The PDK used here is IHP SG13G2 with a modified .lib file: the timing, capacitance and power values were changed, while the .lef, .gds and wire RC files are unchanged. All results below are for the modified .lib, and differ from what the original PDK gives.

**config.mk**
```make
export PLATFORM = ihp-sg13g2
export DESIGN_NAME = alu_ctrl_issue
export DESIGN_NICKNAME = d
export VERILOG_FILES = /design/src/rtl/alu_ctrl_issue_pkg.sv /design/src/rtl/alu_op_decode.sv /design/src/rtl/alu_ctrl_issue.sv
export SDC_FILE = /design/constraint.sdc
export NUM_CORES = 1
export LEC_CHECK = 0
export ABC_AREA = 1
export BUFFER_PORTS_ARGS = -buffer_cell sg13g2_buf_2
export CAP_MARGIN = 15
export CORE_AREA = 22 22 85 88
export CTS_CLUSTER_SIZE = 4
export DETAILED_ROUTE_END_ITERATION = 6
export DIE_AREA = 0 0 107 110
export LIB_FILES = /design/modified/sg13g2_stdcell_typ_1p20V_25C.lib
export PLACE_DENSITY = 0.58
export SLEW_MARGIN = 20
export SYNTH_ARGS = -nofsm -noshare
export SYNTH_HDL_FRONTEND = slang
export SYNTH_SLANG_ARGS = --single-unit
```
**constraint.sdc**
```tcl
create_clock -name clk_i -period 1.5 [get_ports clk_i]
set_clock_uncertainty 0.05 [all_clocks]
set_input_delay 0.225 -clock clk_i [delete_from_list [all_inputs] [get_ports clk_i]]
set_output_delay 0.225 -clock clk_i [all_outputs]
set_load 0.005 [all_outputs]
```
**src/rtl/alu_ctrl_issue_pkg.sv**
```systemverilog
// Shared ALU operation codes and RV32 opcode/funct field constants,
// used by the issue control block and by the ALU itself.
package alu_ctrl_issue_pkg;

    typedef enum logic [3:0] {
        ALU_AND  = 4'b0000,
        ALU_XOR  = 4'b0001,
        ALU_SLL  = 4'b0010,
        ALU_ADD  = 4'b0011,
        ALU_SUB  = 4'b0100,
        ALU_MUL  = 4'b0101,
        ALU_ADDI = 4'b0110,
        ALU_SRAI = 4'b0111,
        ALU_LW   = 4'b1000,
        ALU_SW   = 4'b1001,
        ALU_BEQ  = 4'b1010
    } alu_op_e;

    localparam logic [6:0] OPC_RTYPE  = 7'b0110011;
    localparam logic [6:0] OPC_OPIMM  = 7'b0010011;
    localparam logic [6:0] OPC_LOAD   = 7'b0000011;
    localparam logic [6:0] OPC_STORE  = 7'b0100011;
    localparam logic [6:0] OPC_BRANCH = 7'b1100011;

    localparam logic [6:0] F7_BASE   = 7'b0000000;
    localparam logic [6:0] F7_ALT    = 7'b0100000;
    localparam logic [6:0] F7_MULDIV = 7'b0000001;

    localparam logic [2:0] F3_ADD = 3'b000;
    localparam logic [2:0] F3_SLL = 3'b001;
    localparam logic [2:0] F3_W   = 3'b010;
    localparam logic [2:0] F3_XOR = 3'b100;
    localparam logic [2:0] F3_SR  = 3'b101;
    localparam logic [2:0] F3_AND = 3'b111;
    localparam logic [2:0] F3_BEQ = 3'b000;

    // funct_i is packed as {funct7, funct3}
    typedef struct packed {
        logic [6:0] funct7;
        logic [2:0] funct3;
    } funct_t;

    // Operations that hold the ALU for more than one cycle
    function automatic logic is_multicycle(input logic [3:0] code);
        return (code == ALU_MUL);
    endfunction

endpackage

```
**src/rtl/alu_op_decode.sv**
```systemverilog
// Combinational decode of RV32 opcode/funct fields into a 4-bit ALU code,
// with a legal flag for combinations this ALU supports.
module alu_op_decode
    import alu_ctrl_issue_pkg::*;
(
    input  logic [6:0] opcode_i,
    input  logic [9:0] funct_i,
    output logic [3:0] code_o,
    output logic       legal_o
);

    funct_t w_funct;

    assign w_funct = funct_i;

    // Opcode/funct lookup; anything unlisted stays illegal with code AND
    always_comb begin
        code_o  = ALU_AND;
        legal_o = 1'b0;
        case (opcode_i)
            OPC_RTYPE: begin
                case ({w_funct.funct7, w_funct.funct3})
                    {F7_BASE,   F3_AND}: begin code_o = ALU_AND; legal_o = 1'b1; end
                    {F7_BASE,   F3_XOR}: begin code_o = ALU_XOR; legal_o = 1'b1; end
                    {F7_BASE,   F3_SLL}: begin code_o = ALU_SLL; legal_o = 1'b1; end
                    {F7_BASE,   F3_ADD}: begin code_o = ALU_ADD; legal_o = 1'b1; end
                    {F7_ALT,    F3_ADD}: begin code_o = ALU_SUB; legal_o = 1'b1; end
                    {F7_MULDIV, F3_ADD}: begin code_o = ALU_MUL; legal_o = 1'b1; end
                    default: begin
                        code_o  = ALU_AND;
                        legal_o = 1'b0;
                    end
                endcase
            end
            OPC_OPIMM: begin
                // ADDI ignores funct7; SRAI needs the arithmetic-shift funct7
                if (w_funct.funct3 == F3_ADD) begin
                    code_o  = ALU_ADDI;
                    legal_o = 1'b1;
                end else if ((w_funct.funct3 == F3_SR) && (w_funct.funct7 == F7_ALT)) begin
                    code_o  = ALU_SRAI;
                    legal_o = 1'b1;
                end else begin
                    code_o  = ALU_AND;
                    legal_o = 1'b0;
                end
            end
            OPC_LOAD: begin
                if (w_funct.funct3 == F3_W) begin
                    code_o  = ALU_LW;
                    legal_o = 1'b1;
                end else begin
                    code_o  = ALU_AND;
                    legal_o = 1'b0;
                end
            end
            OPC_STORE: begin
                if (w_funct.funct3 == F3_W) begin
                    code_o  = ALU_SW;
                    legal_o = 1'b1;
                end else begin
                    code_o  = ALU_AND;
                    legal_o = 1'b0;
                end
            end
            OPC_BRANCH: begin
                if (w_funct.funct3 == F3_BEQ) begin
                    code_o  = ALU_BEQ;
                    legal_o = 1'b1;
                end else begin
                    code_o  = ALU_AND;
                    legal_o = 1'b0;
                end
            end
            default: begin
                code_o  = ALU_AND;
                legal_o = 1'b0;
            end
        endcase
    end

endmodule

```
**src/rtl/alu_ctrl_issue.sv**
```systemverilog
// ALU issue control: decodes accepted instructions into a registered ALU
// code and stalls intake while a multi-cycle MUL occupies the EX stage.
module alu_ctrl_issue
    import alu_ctrl_issue_pkg::*;
#(
    parameter int MUL_CYCLES = 4
) (
    input  logic       clk_i,
    input  logic       rst_i,
    input  logic       valid_i,
    input  logic [6:0] opcode_i,
    input  logic [9:0] funct_i,
    input  logic       flush_i,
    output logic       ready_o,
    output logic       valid_o,
    output logic [3:0] ALUCtrl_o,
    output logic       busy_o,
    output logic       illegal_o
);

    localparam logic [0:0] S_IDLE     = 1'b0;
    localparam logic [0:0] S_MUL_WAIT = 1'b1;

    // The cycle of valid_o already counts as one MUL cycle, hence the -2
    localparam logic       MUL_MULTI = (MUL_CYCLES > 1);
    localparam logic [3:0] MUL_LOAD  = (MUL_CYCLES > 1) ? 4'(MUL_CYCLES - 2) : 4'd0;

    logic [0:0] r_state;
    logic [3:0] r_cnt;
    logic       r_valid;
    logic       r_illegal;
    logic [3:0] r_alu;

    logic [0:0] w_state_nxt;
    logic [3:0] w_cnt_nxt;
    logic [3:0] w_code;
    logic       w_legal;
    logic       w_accept;
    logic       w_start_mul;

    alu_op_decode u_decode (
        .opcode_i (opcode_i),
        .funct_i  (funct_i),
        .code_o   (w_code),
        .legal_o  (w_legal)
    );

    assign ready_o     = (r_state == S_IDLE);
    assign busy_o      = (r_state == S_MUL_WAIT);
    assign valid_o     = r_valid;
    assign illegal_o   = r_illegal;
    assign ALUCtrl_o   = r_alu;

    assign w_accept    = valid_i & ready_o & ~flush_i;
    assign w_start_mul = w_accept & w_legal & is_multicycle(w_code) & MUL_MULTI;

    // Next-state and occupancy counter; flush collapses straight to IDLE
    always_comb begin
        w_state_nxt = r_state;
        w_cnt_nxt   = r_cnt;
        if (flush_i) begin
            w_state_nxt = S_IDLE;
            w_cnt_nxt   = 4'd0;
        end else begin
            case (r_state)
                S_IDLE: begin
                    if (w_start_mul) begin
                        w_state_nxt = S_MUL_WAIT;
                        w_cnt_nxt   = MUL_LOAD;
                    end else begin
                        w_state_nxt = S_IDLE;
                        w_cnt_nxt   = r_cnt;
                    end
                end
                S_MUL_WAIT: begin
                    if (r_cnt == 4'd0) begin
                        w_state_nxt = S_IDLE;
                        w_cnt_nxt   = 4'd0;
                    end else begin
                        w_state_nxt = S_MUL_WAIT;
                        w_cnt_nxt   = r_cnt - 4'd1;
                    end
                end
                default: begin
                    w_state_nxt = S_IDLE;
                    w_cnt_nxt   = 4'd0;
                end
            endcase
        end
    end

    // FSM state and counter registers
    always_ff @(posedge clk_i) begin
        if (rst_i) begin
            r_state <= S_IDLE;
            r_cnt   <= 4'd0;
        end else begin
            r_state <= w_state_nxt;
            r_cnt   <= w_cnt_nxt;
        end
    end

    // Issue outputs; the ALU code only moves on a legal acceptance
    always_ff @(posedge clk_i) begin
        if (rst_i) begin
            r_valid   <= 1'b0;
            r_illegal <= 1'b0;
            r_alu     <= 4'b0000;
        end else if (flush_i) begin
            r_valid   <= 1'b0;
            r_illegal <= 1'b0;
        end else begin
            r_valid   <= w_accept & w_legal;
            r_illegal <= w_accept & ~w_legal;
            if (w_accept & w_legal) begin
                r_alu <= w_code;
            end
        end
    end

endmodule
```
**ihp-sg13g2_excerpts/config.mk**
```make
# From ihp-sg13g2/config.mk (excerpt)
# A value set with ?= is a default, which the design's own settings replace.
export DONT_USE_CELLS += \
sg13g2_lgcp_1 \
sg13g2_sighold \
sg13g2_slgcp_1 \
sg13g2_dfrbp_2
export CORE_MARGIN ?= 17.5
export PLACE_DENSITY ?= 0.65
export MIN_ROUTING_LAYER    ?= Metal2
export MAX_ROUTING_LAYER    ?= Metal5
```
**ihp-sg13g2_excerpts/tech.lef**
```lef
# From ihp-sg13g2/lef/sg13g2_tech.lef (excerpt)
LAYER Metal1
  TYPE ROUTING ;
  DIRECTION HORIZONTAL ;
  PITCH 0.42 ;
  WIDTH 0.16 ;
END Metal1
LAYER Metal2
  TYPE ROUTING ;
  DIRECTION VERTICAL ;
  PITCH 0.48 ;
  WIDTH 0.20 ;
END Metal2
LAYER Metal3
  TYPE ROUTING ;
  DIRECTION HORIZONTAL ;
  PITCH 0.42 ;
  WIDTH 0.20 ;
END Metal3
LAYER Metal4
  TYPE ROUTING ;
  DIRECTION VERTICAL ;
  PITCH 0.48 ;
  WIDTH 0.20 ;
END Metal4
LAYER Metal5
  TYPE ROUTING ;
  DIRECTION HORIZONTAL ;
  PITCH 0.42 ;
  WIDTH 0.20 ;
END Metal5
# From ihp-sg13g2/lef/sg13g2_stdcell.lef (excerpt)
SITE CoreSite
  CLASS CORE ;
  SIZE 0.48 BY 3.78 ;
END CoreSite
```
**ihp-sg13g2_excerpts/setRC.tcl**
```tcl
# From ihp-sg13g2/setRC.tcl (excerpt)
# Resistance in kohm and capacitance in pF, per um of wire. Final timing uses extracted values instead.
set_layer_rc -layer Metal2 -resistance 2.53519E-03 -capacitance 1.69121E-04
set_layer_rc -layer Metal3 -resistance 1.54329E-03 -capacitance 1.82832E-04
set_layer_rc -layer Metal4 -resistance 6.31424E-04 -capacitance 1.66454E-04
set_layer_rc -layer Metal5 -resistance 6.84051E-04 -capacitance 8.57431E-05
set_wire_rc -signal -resistance 2.07259E-03 -capacitance 1.73072E-04
set_wire_rc -clock -resistance 2.48603E-03 -capacitance 1.44812E-04
```
**ihp-sg13g2_excerpts/modified/cells.lib**
```liberty
/* Modified .lib (not the original IHP SG13G2 values) */
/* Excerpt of the modified library that the flow read. It holds, for a selection of cell families,
   the type with the most instances after synthesis (run 1). Some cells of the worst setup path
   after layout (run 1) are included. Delay tables are given for some arcs of that path, cut to the
   rows and columns near its slews and loads. Further tables are examples, with their first few
   index points only. Everything else is left out. */
/* /design/modified/sg13g2_stdcell_typ_1p20V_25C.lib (modified) */
library (sg13g2_stdcell_typ_1p20V_25C) {
  delay_model : table_lookup;
  capacitive_load_unit (1,pf);
  leakage_power_unit : "1pW";
  time_unit : "1ns";
  voltage_unit : "1V";
  nom_voltage : 1.2;
  power_lut_template (POWER_7x7ds1) {
    variable_1 : input_transition_time;
    variable_2 : total_output_net_capacitance;
  }
  lu_table_template (TIMING_DELAY_7x7ds1) {
    variable_1 : input_net_transition;
    variable_2 : total_output_net_capacitance;
  }
  power_lut_template (passive_POWER_7x1ds1) {
    variable_1 : input_transition_time;
  }
  cell (sg13g2_a21oi_1) {
    area : 9.072;
    cell_leakage_power : 80.1339;
    pin (Y) {
      direction : "output";
      function : "!((A1*A2)+B1)";
      max_capacitance : 0.3;
    }
    pin (A1) {
      direction : "input";
      capacitance : 0.00253169;
      rise_capacitance : 0.00250817;
      fall_capacitance : 0.00255521;
    }
    pin (A2) {
      direction : "input";
      capacitance : 0.00256157;
      rise_capacitance : 0.00260049;
      fall_capacitance : 0.00252265;
    }
    pin (B1) {
      direction : "input";
      capacitance : 0.00241776;
      rise_capacitance : 0.00247699;
      fall_capacitance : 0.00235854;
    }
  }
  cell (sg13g2_a21oi_2) {
    area : 14.5152;
    pin (Y) {
      direction : "output";
      function : "!((A1*A2)+B1)";
      max_capacitance : 0.6;
      timing () {
        related_pin : "A1";
        timing_sense : negative_unate;
        timing_type : combinational;
        cell_rise (TIMING_DELAY_7x7ds1) {
          index_1 ("0.0186, 0.0966, 0.174");
          index_2 ("0.001, 0.0468, 0.078");
          values ( \
            "0.0230522, 0.0964008, 0.145261", \
            "0.0363409, 0.113882, 0.162991", \
            "0.0433294, 0.128531, 0.178258" \
          );
        }
      }
    }
    pin (A1) {
      direction : "input";
      capacitance : 0.00488295;
      rise_capacitance : 0.00483681;
      fall_capacitance : 0.00492909;
    }
    pin (A2) {
      direction : "input";
      capacitance : 0.00510744;
      rise_capacitance : 0.00518394;
      fall_capacitance : 0.00503093;
    }
    pin (B1) {
      direction : "input";
      capacitance : 0.00473769;
      rise_capacitance : 0.00485659;
      fall_capacitance : 0.00461879;
    }
  }
  cell (sg13g2_and3_1) {
    area : 12.7008;
    cell_leakage_power : 86.5306;
    pin (X) {
      direction : "output";
      function : "(A*B*C)";
      max_capacitance : 0.3;
      timing () {
        related_pin : "A";
        timing_sense : positive_unate;
        timing_type : combinational;
        cell_rise (TIMING_DELAY_7x7ds1) {
          index_1 ("0.0186, 0.0966, 0.174");
          index_2 ("0.001, 0.0234");
          values ( \
            "0.0593343, 0.109235", \
            "0.080322, 0.13056", \
            "0.0956003, 0.146851" \
          );
        }
      }
    }
    pin (A) {
      direction : "input";
      capacitance : 0.00210465;
      rise_capacitance : 0.00209874;
      fall_capacitance : 0.00211055;
    }
    pin (B) {
      direction : "input";
      capacitance : 0.00208696;
      rise_capacitance : 0.00212192;
      fall_capacitance : 0.002052;
    }
    pin (C) {
      direction : "input";
      capacitance : 0.00209366;
      rise_capacitance : 0.00213859;
      fall_capacitance : 0.00204873;
    }
  }
  cell (sg13g2_buf_2) {
    area : 9.072;
    pin (X) {
      direction : "output";
      function : "A";
      max_capacitance : 0.6;
      timing () {
        related_pin : "A";
        timing_sense : positive_unate;
        timing_type : combinational;
        cell_fall (TIMING_DELAY_7x7ds1) {
          index_1 ("0.0186, 0.0966");
          index_2 ("0.001, 0.0468");
          values ( \
            "0.0329658, 0.0661867", \
            "0.0525575, 0.0864805" \
          );
        }
      }
    }
    pin (A) {
      direction : "input";
      capacitance : 0.00277642;
      rise_capacitance : 0.00282278;
      fall_capacitance : 0.00273005;
    }
  }
  cell (sg13g2_dfrbpq_1) {
    area : 48.9888;
    cell_leakage_power : 193.996;
    pin (Q) {
      direction : "output";
      function : "IQ";
      max_capacitance : 0.3;
      timing () {
        related_pin : "CLK";
        timing_sense : non_unate;
        timing_type : rising_edge;
        cell_rise (TIMING_DELAY_7x7ds1) {
          index_1 ("0.0186, 0.0966, 0.174");
          index_2 ("0.001, 0.0234, 0.039");
          values ( \
            "0.0890978, 0.126287, 0.150977", \
            "0.110513, 0.14803, 0.172786", \
            "0.125145, 0.162593, 0.187342" \
          );
        }
      }
    }
    pin (CLK) {
      direction : "input";
      capacitance : 0.00285277;
      rise_capacitance : 0.00305843;
      fall_capacitance : 0.00261283;
      internal_power () {
        rise_power (passive_POWER_7x1ds1) {
          index_1 ("0.0186, 0.0966, 0.174");
          values ( \
            "0.0145818, 0.0140719, 0.0141067" \
          );
        }
      }
    }
    pin (D) {
      direction : "input";
      capacitance : 0.00146221;
      rise_capacitance : 0.00145182;
      fall_capacitance : 0.00147261;
    }
    pin (RESET_B) {
      direction : "input";
      capacitance : 0.00523926;
      rise_capacitance : 0.00524949;
      fall_capacitance : 0.00523073;
    }
    ff (IQ,IQN) {
      clear : "RESET_B'";
      clocked_on : "CLK";
      next_state : "D";
    }
  }
  cell (sg13g2_inv_1) {
    area : 5.4432;
    cell_leakage_power : 26.4613;
    pin (Y) {
      direction : "output";
      function : "!(A)";
      max_capacitance : 0.3;
      timing () {
        related_pin : "A";
        timing_sense : negative_unate;
        timing_type : combinational;
        cell_rise (TIMING_DELAY_7x7ds1) {
          index_1 ("0.0186, 0.0966, 0.174");
          index_2 ("0.001, 0.0234");
          values ( \
            "0.0150122, 0.0619747", \
            "0.0290784, 0.0929867", \
            "0.0361053, 0.117552" \
          );
        }
      }
    }
    pin (A) {
      direction : "input";
      capacitance : 0.0031542;
      rise_capacitance : 0.00321112;
      fall_capacitance : 0.00309728;
    }
  }
  cell (sg13g2_nand2_1) {
    area : 7.2576;
    cell_leakage_power : 37.373;
    pin (Y) {
      direction : "output";
      function : "!(A*B)";
      max_capacitance : 0.3;
      timing () {
        related_pin : "B";
        timing_sense : negative_unate;
        timing_type : combinational;
        cell_fall (TIMING_DELAY_7x7ds1) {
          index_1 ("0.0186, 0.0966");
          index_2 ("0.001, 0.0234");
          values ( \
            "0.024192, 0.0884407", \
            "0.0411891, 0.113891" \
          );
        }
      }
      internal_power () {
        related_pin : "B";
        rise_power (POWER_7x7ds1) {
          index_1 ("0.0186, 0.0966");
          index_2 ("0.001, 0.0234, 0.039");
          values ( \
            "0.00184142, 0.0019807, 0.0019574", \
            "0.00169741, 0.0018522, 0.0018571" \
          );
        }
      }
    }
    pin (A) {
      direction : "input";
      capacitance : 0.00279935;
      rise_capacitance : 0.00283981;
      fall_capacitance : 0.00275889;
    }
    pin (B) {
      direction : "input";
      capacitance : 0.00288878;
      rise_capacitance : 0.00300315;
      fall_capacitance : 0.00277439;
    }
  }
  cell (sg13g2_nor2_1) {
    area : 7.2576;
    cell_leakage_power : 43.9495;
    pin (Y) {
      direction : "output";
      function : "!(A+B)";
      max_capacitance : 0.3;
      timing () {
        related_pin : "B";
        timing_sense : negative_unate;
        timing_type : combinational;
        cell_fall (TIMING_DELAY_7x7ds1) {
          index_1 ("0.0186, 0.0966");
          index_2 ("0.001, 0.0234");
          values ( \
            "0.0149183, 0.0501436", \
            "0.0293736, 0.0814511" \
          );
        }
      }
      internal_power () {
        related_pin : "B";
        rise_power (POWER_7x7ds1) {
          index_1 ("0.0186, 0.0966");
          index_2 ("0.001, 0.0234");
          values ( \
            "0.00343525, 0.00407778", \
            "0.00330696, 0.00368824" \
          );
        }
      }
    }
    pin (A) {
      direction : "input";
      capacitance : 0.00261498;
      rise_capacitance : 0.00259047;
      fall_capacitance : 0.00263949;
    }
    pin (B) {
      direction : "input";
      capacitance : 0.00251039;
      rise_capacitance : 0.00257378;
      fall_capacitance : 0.00244699;
    }
  }
  cell (sg13g2_o21ai_1) {
    area : 9.072;
    cell_leakage_power : 82.316;
    pin (Y) {
      direction : "output";
      function : "!((A1+A2)*B1)";
      max_capacitance : 0.3;
      timing () {
        related_pin : "A1";
        timing_sense : negative_unate;
        timing_type : combinational;
        cell_rise (TIMING_DELAY_7x7ds1) {
          index_1 ("0.0186, 0.0966");
          index_2 ("0.001, 0.0234");
          values ( \
            "0.046789, 0.156539", \
            "0.0667438, 0.179222" \
          );
        }
      }
    }
    pin (A1) {
      direction : "input";
      capacitance : 0.00343898;
      rise_capacitance : 0.00353346;
      fall_capacitance : 0.0033445;
    }
    pin (A2) {
      direction : "input";
      capacitance : 0.00340741;
      rise_capacitance : 0.00359809;
      fall_capacitance : 0.00321673;
    }
    pin (B1) {
      direction : "input";
      capacitance : 0.00327382;
      rise_capacitance : 0.00336561;
      fall_capacitance : 0.00318203;
    }
  }
  cell (sg13g2_tiehi) {
    area : 7.2576;
    cell_leakage_power : 27.2911;
    pin (L_HI) {
      direction : "output";
      function : "1";
    }
  }
  cell (sg13g2_xor2_1) {
    area : 14.5152;
    cell_leakage_power : 62.8378;
    pin (X) {
      direction : "output";
      function : "(A^B)";
      max_capacitance : 0.3;
      timing () {
        related_pin : "A";
        timing_sense : non_unate;
        timing_type : combinational;
        cell_rise (TIMING_DELAY_7x7ds1) {
          index_1 ("0.0186, 0.0966, 0.174");
          index_2 ("0.001, 0.0234, 0.039");
          values ( \
            "0.0311249, 0.101054, 0.148947", \
            "0.04629, 0.118597, 0.166646", \
            "0.0555705, 0.133364, 0.181816" \
          );
        }
      }
    }
    pin (A) {
      direction : "input";
      capacitance : 0.00471112;
      rise_capacitance : 0.00476719;
      fall_capacitance : 0.00465504;
    }
    pin (B) {
      direction : "input";
      capacitance : 0.0042112;
      rise_capacitance : 0.00427775;
      fall_capacitance : 0.00414465;
    }
  }
}
```
(results with the modified .lib)
==> Cells and area after synthesis (run 1), for the excerpt's cell types <==
{ "synth_cells_by_type": {"columns": ["cell", "n", "area_um2"], "rows": [
  ["nand2_1", 21, 152.4],
  ["nor2_1", 19, 137.9],
  ["a21oi_1", 12, 108.9],
  ["inv_1", 12, 65.3],
  ["dfrbpq_1", 11, 538.9],
  ["o21ai_1", 5, 45.4],
  ["a21oi_2", 4, 58.1],
  ["xor2_1", 2, 29.0],
  ["and3_1", 1, 12.7],
  ["tiehi", 1, 7.3],
  ["types not in the excerpt (9)", 29, 281.2],
  ["all cells", 117, 1437.0]
]} }

==> Slew, load and delay along the final worst setup path (run 1) <==
Loads are pin plus wire capacitance. Wire resistance can move a delay away from a plain table lookup.
{ "layout_launch": {"kind": "in2reg", "port_arrival_ns": 0.2250} }
{ "layout_arcs": {"columns": ["cell", "arc", "edge_in_out", "input_wire_delay_ns", "input_slew_ns", "fanout", "load_pF", "cell_delay_ns", "out_arrival_ns"], "rows": [
  ["buf_2", "A to X", "fall to fall", 0.0000, 0.0001, 5, 0.0191, 0.0413, 0.2664],
  ["nor2_1", "A to Y", "fall to rise", 0.0002, 0.0219, 2, 0.0086, 0.0594, 0.3259],
  ["nand2_1", "A to Y", "rise to fall", 0.0001, 0.0582, 3, 0.0130, 0.0671, 0.3931],
  ["nor2b_1", "A to Y", "fall to rise", 0.0001, 0.0610, 1, 0.0043, 0.0466, 0.4398],
  ["nand2_1", "B to Y", "rise to fall", 0.0000, 0.0411, 2, 0.0077, 0.0489, 0.4887],
  ["nand3_1", "B to Y", "fall to rise", 0.0000, 0.0479, 2, 0.0085, 0.0435, 0.5323],
  ["nor2_1", "B to Y", "rise to fall", 0.0001, 0.0391, 2, 0.0096, 0.0339, 0.5662],
  ["a21oi_2", "A1 to Y", "fall to rise", 0.0000, 0.0292, 6, 0.0265, 0.0658, 0.6321],
  ["nand2_2", "A to Y", "rise to fall", 0.0003, 0.0737, 2, 0.0101, 0.0452, 0.6775],
  ["nand2_2", "A to Y", "fall to rise", 0.0001, 0.0342, 3, 0.0147, 0.0313, 0.7090],
  ["nand2_2", "A to Y", "rise to fall", 0.0001, 0.0324, 1, 0.0057, 0.0291, 0.7381],
  ["a21oi_2", "A1 to Y", "fall to rise", 0.0000, 0.0234, 1, 0.0018, 0.0251, 0.7632]
]} }
{ "layout_path_end": {"arrival_ns": 0.7632, "required_ns": 1.4739, "setup_slack_ns": 0.7106} }

(results with the modified .lib)
==> run summary, run 1 <==
Status: completed
Cell area power density: 393 mW/mm²
Die ar.: 0.0118 mm²
CP max stage delay: 0.07 ns
Post-CTS setup buffers: 0
Clk buf depth: 2
Vias: 800
CTS Buf Count: 3
CP Cell Sequence: buf_2, nor2_1, nand2_1, nor2b_1, nand2_1, nand3_1, nor2_1, a21oi_2, nand2_2, nand2_2, nand2_2, a21oi_2
Num rows: 17
Port-buffer cells: 28
Detailed-route DRC error count: 0
Post-layout nets: 181
GRT Total Usage: 3.59%
Crit path kind: input port to register
Post-synth cell types: 19
Die W: 107 µm
Worst EP required: 1.47 ns
Max-fanout violation count: 0
Final setup vio count: 0
Drt total wl: 2.86 mm
Critical path capture point type: register
Slew @ Worst Pin: 0.119 ns
First-pass GRT wire length: 4.61 mm
Top FF cell, synth: dfrbpq_1
H-tree depth: 1
Share of layout cells above drive strength 1: 28.9%
Crit path buffers/inverters: 1
CP arrival: 0.76 ns
Synth Register Bits: 11
Placed Cells: 155
CP Max Fanout: 6
Fmax achieved: 1270 MHz
TNS Setup: 0 ns
Final slew viol count: 0
Synth warn: 1
WL/cell: 18.0 µm
Final Wtd Congestion: 0.535
Worst path top cell family by delay: simple AND/OR/NAND/NOR gates
Die Y: 110 µm
# hold bufs at CTS: 0
Peak VDD IR: 1.80 mV
Tmin final: 0.789 ns
N_diodes: 0
Grt total ovfl: 0
Fin util: 44.5%
Worst-Skew Late Latency: 0.09 ns
Vias in the first global route: 823
Clk sink count: 11
Final instance area: 0.00180 mm²
Slew margin rel.: 95.2%
Part of the Yosys area used for sequential elements: 37.5%
RSZ-0062 raised after global routing: false
Largest net degree at the start of global routing: 7
Period utilization: 52.6%
Vias per cell: 5.03
Top cell by count, worst path: nand2_2
Syn avg cell area: 12.3 µm²
CTS tree: built
Initial DRC count: 47
Total core area: 0.00404 mm²
DRT Pass-1 Iters: 4
Root buffer cell: buf_2
Leakage: 68.3 nW
Synth-to-layout area growth: 25.0%
Initial antenna violation count: 0
Clock slew at reported path FFs: 0.03 ns
CTS resizes: 0
Cell count after synthesis: 117
Initial core utilization: 35.6%
Final non-filler cell total: 159
# IOs: 29
DP HPWL: 2.44 mm
# Taps: 0
Crit-path slowest cell: nand2_1
Worst setup SP type: input port
DP Area: 0.00176 mm²
Mapped Area: 0.00144 mm²
Max_cap viols: 0
Post-route ant nets: 0
Hold crit path type: register to register
Total Power: 0.705 mW
Final Hold Vio Count: 0
synthesized netlist by cell type (4+ instances only):
library cell | instances | share of area, %
dfrbpq_1 | 11 | 38
nor2b_1 | 4 | 2.5
o21ai_1 | 5 | 3.2
nor2_1 | 19 | 9.6
inv_1 | 12 | 4.5
nand3_1 | 7 | 4.4
nand2_1 | 21 | 11
a21oi_1 | 12 | 7.6
a21oi_2 | 4 | 4.0
nor3_1 | 6 | 3.8
nand2_2 | 5 | 3.8
state kept, by name (all words and copies together), names as in the netlist:
register / count
busy_o: 1
ALUCtrl_o: 4
illegal_o: 1
valid_o: 1
r_cnt: 4
final timing paths:
kind	start	end	slack [ns]	cells after the start
min reg2reg	ALUCtrl_o[2]	ALUCtrl_o[2]	0.11	2
min	ALUCtrl_o[2]	ALUCtrl_o[2]	0.11	2
max reg2reg	busy_o	r_cnt[1]	0.90	7
max	funct_i[1]	r_cnt[1]	0.71	12
per-layer routing:
metal	global-route usage (%)	wire [µm]	share of wire, %	vias up
Metal4	0	10	0.35	0
Metal3	5.64	1320	46	4
Metal1	-	-	-	455
Metal2	9.07	1530	54	341
Metal5	0	0	0	-
cell families after synthesis:
group / after synthesis / synth area share [%]
simple gates: 67 / 38.6
compound gates: 21 / 14.8
buf+inv: 15 / 6.57
flops: 11 / 37.5
xor+xnor: 2 / 2.02
other cells: 1 / 0.505
layout make-up:
| type | instances | area (µm²) |
|---|---|---|
| Clock inverter | 1 | 5.44 |
| Clock buffer | 3 | 27.2 |
| Tie cell | 11 | 79.8 |
| Sequential cell | 11 | 539 |
| Inverter | 15 | 94.3 |
| Fill cell | 274 | 2240 |
| Multi-Input combinational cell | 90 | 797 |
| Timing Repair Buffer | 28 | 254 |
report_power, final:
group          total (mW)  internal (mW)  switching (mW)
logic              0.0580         0.0321          0.0259
clock network       0.123         0.0559          0.0666
registers           0.525          0.524        0.000106
total               0.705          0.612          0.0926
stage by stage:
| stage | hold WS, ns | worst slack (ns) |
|---|---|---|
| after detailed placement | 0.0985 | 0.619 |
| after floorplan | 0.0907 | 0.733 |
| after global routing | 0.125 | 0.625 |
| after global placement | 0.103 | 0.619 |
| final | 0.114 | 0.711 |
| after CTS | 0.116 | 0.712 |
placed cells by master (no fill, tap or decap), types with 2 or more instances in the layout:
master | synthesis | routed
buf_2 | 0 | 31
nand2_1 | 21 | 21
nor2_1 | 19 | 19
inv_1 | 12 | 13
a21oi_1 | 12 | 12
dfrbpq_1 | 11 | 11
tiehi | 1 | 11
nand3_1 | 7 | 7
nor3_1 | 6 | 6
nand2_2 | 5 | 5
o21ai_1 | 5 | 5
nor2b_1 | 4 | 4
a21oi_2 | 4 | 4
xor2_1 | 2 | 2
inv_4 | 2 | 2
nor2_2 | 2 | 2
worst reg2reg max path, delay by kind of cell, from the launching register on:
kind	cells	stage delay, ns
buffers and inverters	1	0.06
AND/OR/NAND/NOR	4	0.20
flip-flops	1	0.12
AO/OA/AOI/OAI	2	0.11
Power figures use the tool's default switching activity.
==> run 2: changes to the inputs <==
Clock period 1.5 ns to 0.8 ns, I/O delays scaled along.
(results with the modified .lib)
==> run summary, run 2 (synthesized netlist as in run 1, its figures left out) <==
Total core area: 0.00404 mm² (unchanged)
Total Power: 1.31 mW (+86%)
Commonest non-fill, non-tap cell in the layout: buf_2
CP Max Fanout: 4 (-2)
Num rows: 17 (unchanged)
Final Hold Vio Count: 0 (unchanged)
Die Y: 110 µm (unchanged)
Dpl ws: 0.0142 ns (-0.605 ns)
Hold crit path type: input port to register
DR WL Metal4: 16 µm (+60%)
Worst setup SP type: input port
Setup ws final: 0.106 ns (-0.605 ns)
Vias per cell: 4.90 (-2.6%)
Drt total wl: 2.91 mm (+1.8%)
Share of layout cells above drive strength 1: 28.7% (-0.18 points)
Die ar.: 0.0118 mm² (unchanged)
FILL cells: 268 (-2.2%)
Final Wtd Congestion: 0.543 (+1.6%)
Crit path kind: input port to register
N_diodes: 0 (unchanged)
Post-layout nets: 182 (+0.55%)
Crit-path slowest cell: nand3_1
Slew @ Worst Pin: 0.123 ns (+0.00374 ns)
CTS resizes: 0 (unchanged)
Fmax achieved: 1440 MHz
Initial core utilization: 35.6% (unchanged)
WL Metal3: 1.26 mm (-4.2%)
Multi-input gate area: 797 µm² (unchanged)
CP max stage delay: 0.11 ns (+0.04 ns)
# IOs: 29 (unchanged)
Largest net degree at the start of global routing: 7 (unchanged)
Final non-filler cell total: 160 (+0.63%)
Metal2 Wirelength: 1.63 mm (+6.5%)
H-tree depth: 1 (unchanged)
Root buffer cell: buf_2
Post-CTS setup buffers: 0 (unchanged)
Status: completed
CTS Buf Count: 3 (unchanged)
WL/cell: 18.2 µm (+1.1%)
CP Cell Sequence: buf_2, inv_4, nand2_2, nor2_2, nand3_1, nor2b_1, nand3_1, a21oi_2, nand2_2, nand2_2, nand2_2, a21oi_2
Cell area power density: 729 mW/mm² (+86%)
DP HPWL: 2.57 mm (+5.4%)
GRT Total Usage: 3.59% (+0.0090 points)
Max-fanout violation count: 0 (unchanged)
Crit path buffers/inverters: 2 (+1)
TNS Setup: 0 ns (unchanged)
CTS tree: built
Most frequent cells in the layout: buf_2, nand2_1, nor2_1
Leakage: 68.5 nW (+0.37%)
Final slew viol count: 0 (unchanged)
Initial antenna violation count: 0 (unchanged)
RSZ-0062 raised after global routing: false
Detailed-route DRC error count: 0 (unchanged)
Worst path top cell family by delay: simple AND/OR/NAND/NOR gates
Period utilization: 86.8%
# Taps: 0 (unchanged)
Vias: 784 (-2.0%)
First-pass GRT wire length: 4.62 mm (+0.30%)
# hold bufs at CTS: 0 (unchanged)
Vias in the first global route: 824 (+0.12%)
Top cell by count, worst path: nand2_2
Worst EP required: 0.77 ns (-0.70 ns)
Clk buf depth: 2 (unchanged)
Peak VDD IR: 3.01 mV (+67%)
Clk sink count: 11 (unchanged)
DRT Pass-1 Iters: 4 (unchanged)
Placed Cells: 156 (+0.65%)
CP arrival: 0.67 ns (-0.09 ns)
FF+latch area: 539 µm² (unchanged)
Slew margin rel.: 95.1% (-0.15 points)
Port-buffer cells: 28 (unchanged)
Die W: 107 µm (unchanged)
Grt total ovfl: 0 (unchanged)
Tmin final: 0.694 ns
Critical path capture point type: register
Max_cap viols: 0 (unchanged)
Worst-Skew Late Latency: 0.09 ns (about the same)
Initial DRC count: 40 (-15%)
Post-route ant nets: 0 (unchanged)
Synth-to-layout area growth: 25.5%
Clock slew at reported path FFs: 0.04 ns (about the same)
Final setup vio count: 0 (unchanged)
run 2: changes by cell type in the layout (fill, tap and decap cells not counted), sizes merged:
cell,change
buf,+1
run 2: metrics by stage:
step	utilization, %	hold WS [ns]	area (µm²)
6_report	44.6	0.0613	1800
5_1_grt	44.6	0.0595	1800
4_1_cts	44.6	0.0599	1800
3_5_place_dp	43.8	0.0988	1770
3_3_place_gp	43.8	0.103	1770
2_1_floorplan	-	0.0907	1510
run 2: cell type report:
| type | count | share of cell area [%] |
|---|---|---|
| Multi-Input combinational cell | 90 | 44.2 |
| Sequential cell | 11 | 29.9 |
| Timing Repair Buffer | 29 | 14.5 |
| Inverter | 15 | 5.23 |
| Tie cell | 11 | 4.43 |
| Clock buffer | 3 | 1.51 |
| Clock inverter | 1 | 0.302 |
run 2: routing by layer:
metal   share of wire [%]  global-route usage (%)
Metal4               0.55                       0
Metal2                 56                    8.95
Metal5                  0                       0
Metal3                 43                    5.76
run 2: worst paths after layout:
path,start,to,slack (ns),cells past startpoint
setup / recovery,opcode_i[3],r_cnt[1],0.11,12
hold reg to reg,r_cnt[3],r_cnt[3],0.11,2
hold / removal,rst_i,ALUCtrl_o[2],0.06,2
setup reg to reg,busy_o,r_cnt[1],0.22,7
run 2: worst reg2reg max path, stage delays in order (launching register included):
cell and delay [ns]:
dfrbpq_1 0.12, inv_1 0.06, nand3_1 0.08, a21oi_2 0.07, nand2_2 0.05, nand2_2 0.03, nand2_2 0.03, a21oi_2 0.03
run 2: report_power, final:
part | internal (mW) | switching [mW] | total (mW)
Clock | 0.105 | 0.116 | 0.221
Combinational | 0.0609 | 0.0486 | 0.110
Sequential | 0.984 | 0.000208 | 0.984
==> run 3: changes to the inputs <==
Settings changed: CORE_AREA 22 22 85 88 to 18 18 81 84, DIE_AREA 0 0 107 110 to 0 0 99 102, SETUP_SLACK_MARGIN set to 0.1.
(results with the modified .lib)
==> run summary, run 3 (synthesized netlist as in run 1, its figures left out) <==
Status: completed
Cell-internal power: 1.15 mW (+0.24%)
Initial antenna violation count: 0 (unchanged)
Final Wtd Congestion: 0.509 (-6.3%)
Initial core utilization: 35.8% (+0.27 points)
Period utilization: 82.8% (-4.0 points)
Vias: 776 (-1.0%)
Die W: 99 µm (-7.5%)
Clk sink count: 11 (unchanged)
CP Cell Sequence: buf_2, inv_4, nand2_2, nor2_2, nand3_1, buf_4, nor2b_1, nand3_1, a21oi_2, nand2_2, nand2_2, nand2_2, a21oi_2
Clock slew at reported path FFs: 0.04 ns (about the same)
# IOs: 29 (unchanged)
RSZ-0062 raised after global routing: true
Num rows: 17 (unchanged)
Die Y: 102 µm (-7.3%)
Crit-path slowest cell: nand3_1
Port-buffer cells: 28 (unchanged)
CTS Buf Count: 3 (unchanged)
Clk buf depth: 2 (unchanged)
# Taps: 0 (unchanged)
Largest net degree at the start of global routing: 7 (unchanged)
WHS: 0.0603 ns (-0.00105 ns)
Placed Cells: 156 (unchanged)
Slew margin rel.: 96.0% (+0.85 points)
CP arrival: 0.64 ns (-0.03 ns)
Synth-to-layout area growth: 28.9%
Worst path top cell family by delay: simple AND/OR/NAND/NOR gates
Slew @ Worst Pin: 0.101 ns (-0.0214 ns)
Final setup vio count: 0 (unchanged)
CTS tree: built
R2R Path Start: busy_o
Most frequent cells in the layout: buf_2, nand2_1, nor2_1
N_diodes: 0 (unchanged)
Final non-filler cell total: 163 (+1.9%)
Sw power: 0.171 mW (+3.4%)
Sw Ratio: 12.9% (+0.34 points)
Drt total wl: 2.69 mm (-7.6%)
Leakage: 65.9 nW (-3.9%)
Crit path buffers/inverters: 3 (+1)
Crit path kind: input port to register
Initial DRC count: 49 (+23%)
Worst Hold Launch: rst_i
Logic pwr share: 8.6% (+0.3 points)
DP HPWL: 2.32 mm (-9.9%)
Top cell by count, worst path: nand2_2
Worst EP required: 0.77 ns (about the same)
Commonest non-fill, non-tap cell in the layout: buf_2
Max_cap viols: 0 (unchanged)
Crit path launch: opcode_i[3]
Root buffer cell: buf_2
Cell area power density: 714 mW/mm² (-2.0%)
Peak VDD IR: 4.90 mV (+63%)
Final Hold Vio Count: 0 (unchanged)
Critical path capture point type: register
Vias per cell: 4.76 (-2.8%)
Total Power: 1.32 mW (+0.63%)
Post-route ant nets: 0 (unchanged)
Setup ws final: 0.138 ns (+0.0322 ns)
First-pass GRT wire length: 4.49 mm (-2.8%)
Worst setup SP type: input port
Die ar.: 0.0101 mm² (-14%)
CP max stage delay: 0.07 ns (-0.04 ns)
Detailed-route DRC error count: 0 (unchanged)
H-tree depth: 1 (unchanged)
Hold crit path type: input port to register
DRT Pass-1 Iters: 4 (unchanged)
Vias in the first global route: 817 (-0.85%)
CP Max Fanout: 4 (unchanged)
Final slew viol count: 0 (unchanged)
Worst-Skew Late Latency: 0.09 ns (about the same)
GRT Total Usage: 3.98% (+0.39 points)
Share of layout cells above drive strength 1: 31.9% (+3.2 points)
Post-layout nets: 185 (+1.6%)
Max-fanout violation count: 0 (unchanged)
Tmin final: 0.662 ns (-0.0322 ns)
Flop pwr share: 74.4% (-0.5 points)
Total core area: 0.00401 mm² (-0.76%)
Grt total ovfl: 0 (unchanged)
TNS Setup: 0 ns (unchanged)
Fmax achieved: 1510 MHz (+4.9%)
Clk pwr share: 17.1% (+0.3 points)
Fin util: 46.2% (+1.6 points)
WL/cell: 16.5 µm (-9.3%)
Dpl ws: 0.0217 ns (+0.00746 ns)
Final instance area: 0.00185 mm² (+2.7%)
DP Area: 0.00177 mm² (unchanged)
[run 3: final timing paths]
check / cells after the start / to / slack, ns
setup / recovery: 13 / r_cnt[1] / 0.14
setup reg to reg: 6 / ALUCtrl_o[0] / 0.22
hold / removal: 2 / ALUCtrl_o[3] / 0.06
hold reg to reg: 2 / r_cnt[3] / 0.11
[run 3: layout make-up]
cell class                 count  area, µm²
fill                         269       2160
multi-input combinational     90        815
sequential                    11        539
timing repair buffer          32        292
inverter                      15       94.3
tie                           11       79.8
clock buffer                   3       27.2
clock inverter                 1       5.44
[run 3: per-layer routing]
layer   track usage (%)  share of wire [%]  wire, µm
Metal2             9.92                 57      1530
Metal3             6.35                 42      1140
Metal4                0               0.82        22
Metal5                0                  0         0
[run 3: timing repair]
action / 4_1_cts / 5_1_grt
setup buffers: 0 / 3
resized for setup: 0 / 4
hold buffers: 0 / 0
endpoints found under the setup margin: 0 / 10
[run 3: power by group through the flow]
stage               Sequential [mW]  Combinational (mW)  Clock, mW
floorplan                     0.994              0.0487          0
global placement              0.994               0.107          0
detailed placement            0.994               0.109          0
CTS                           0.983               0.109      0.237
global route                  0.981               0.126      0.257
finish                        0.983               0.113      0.226
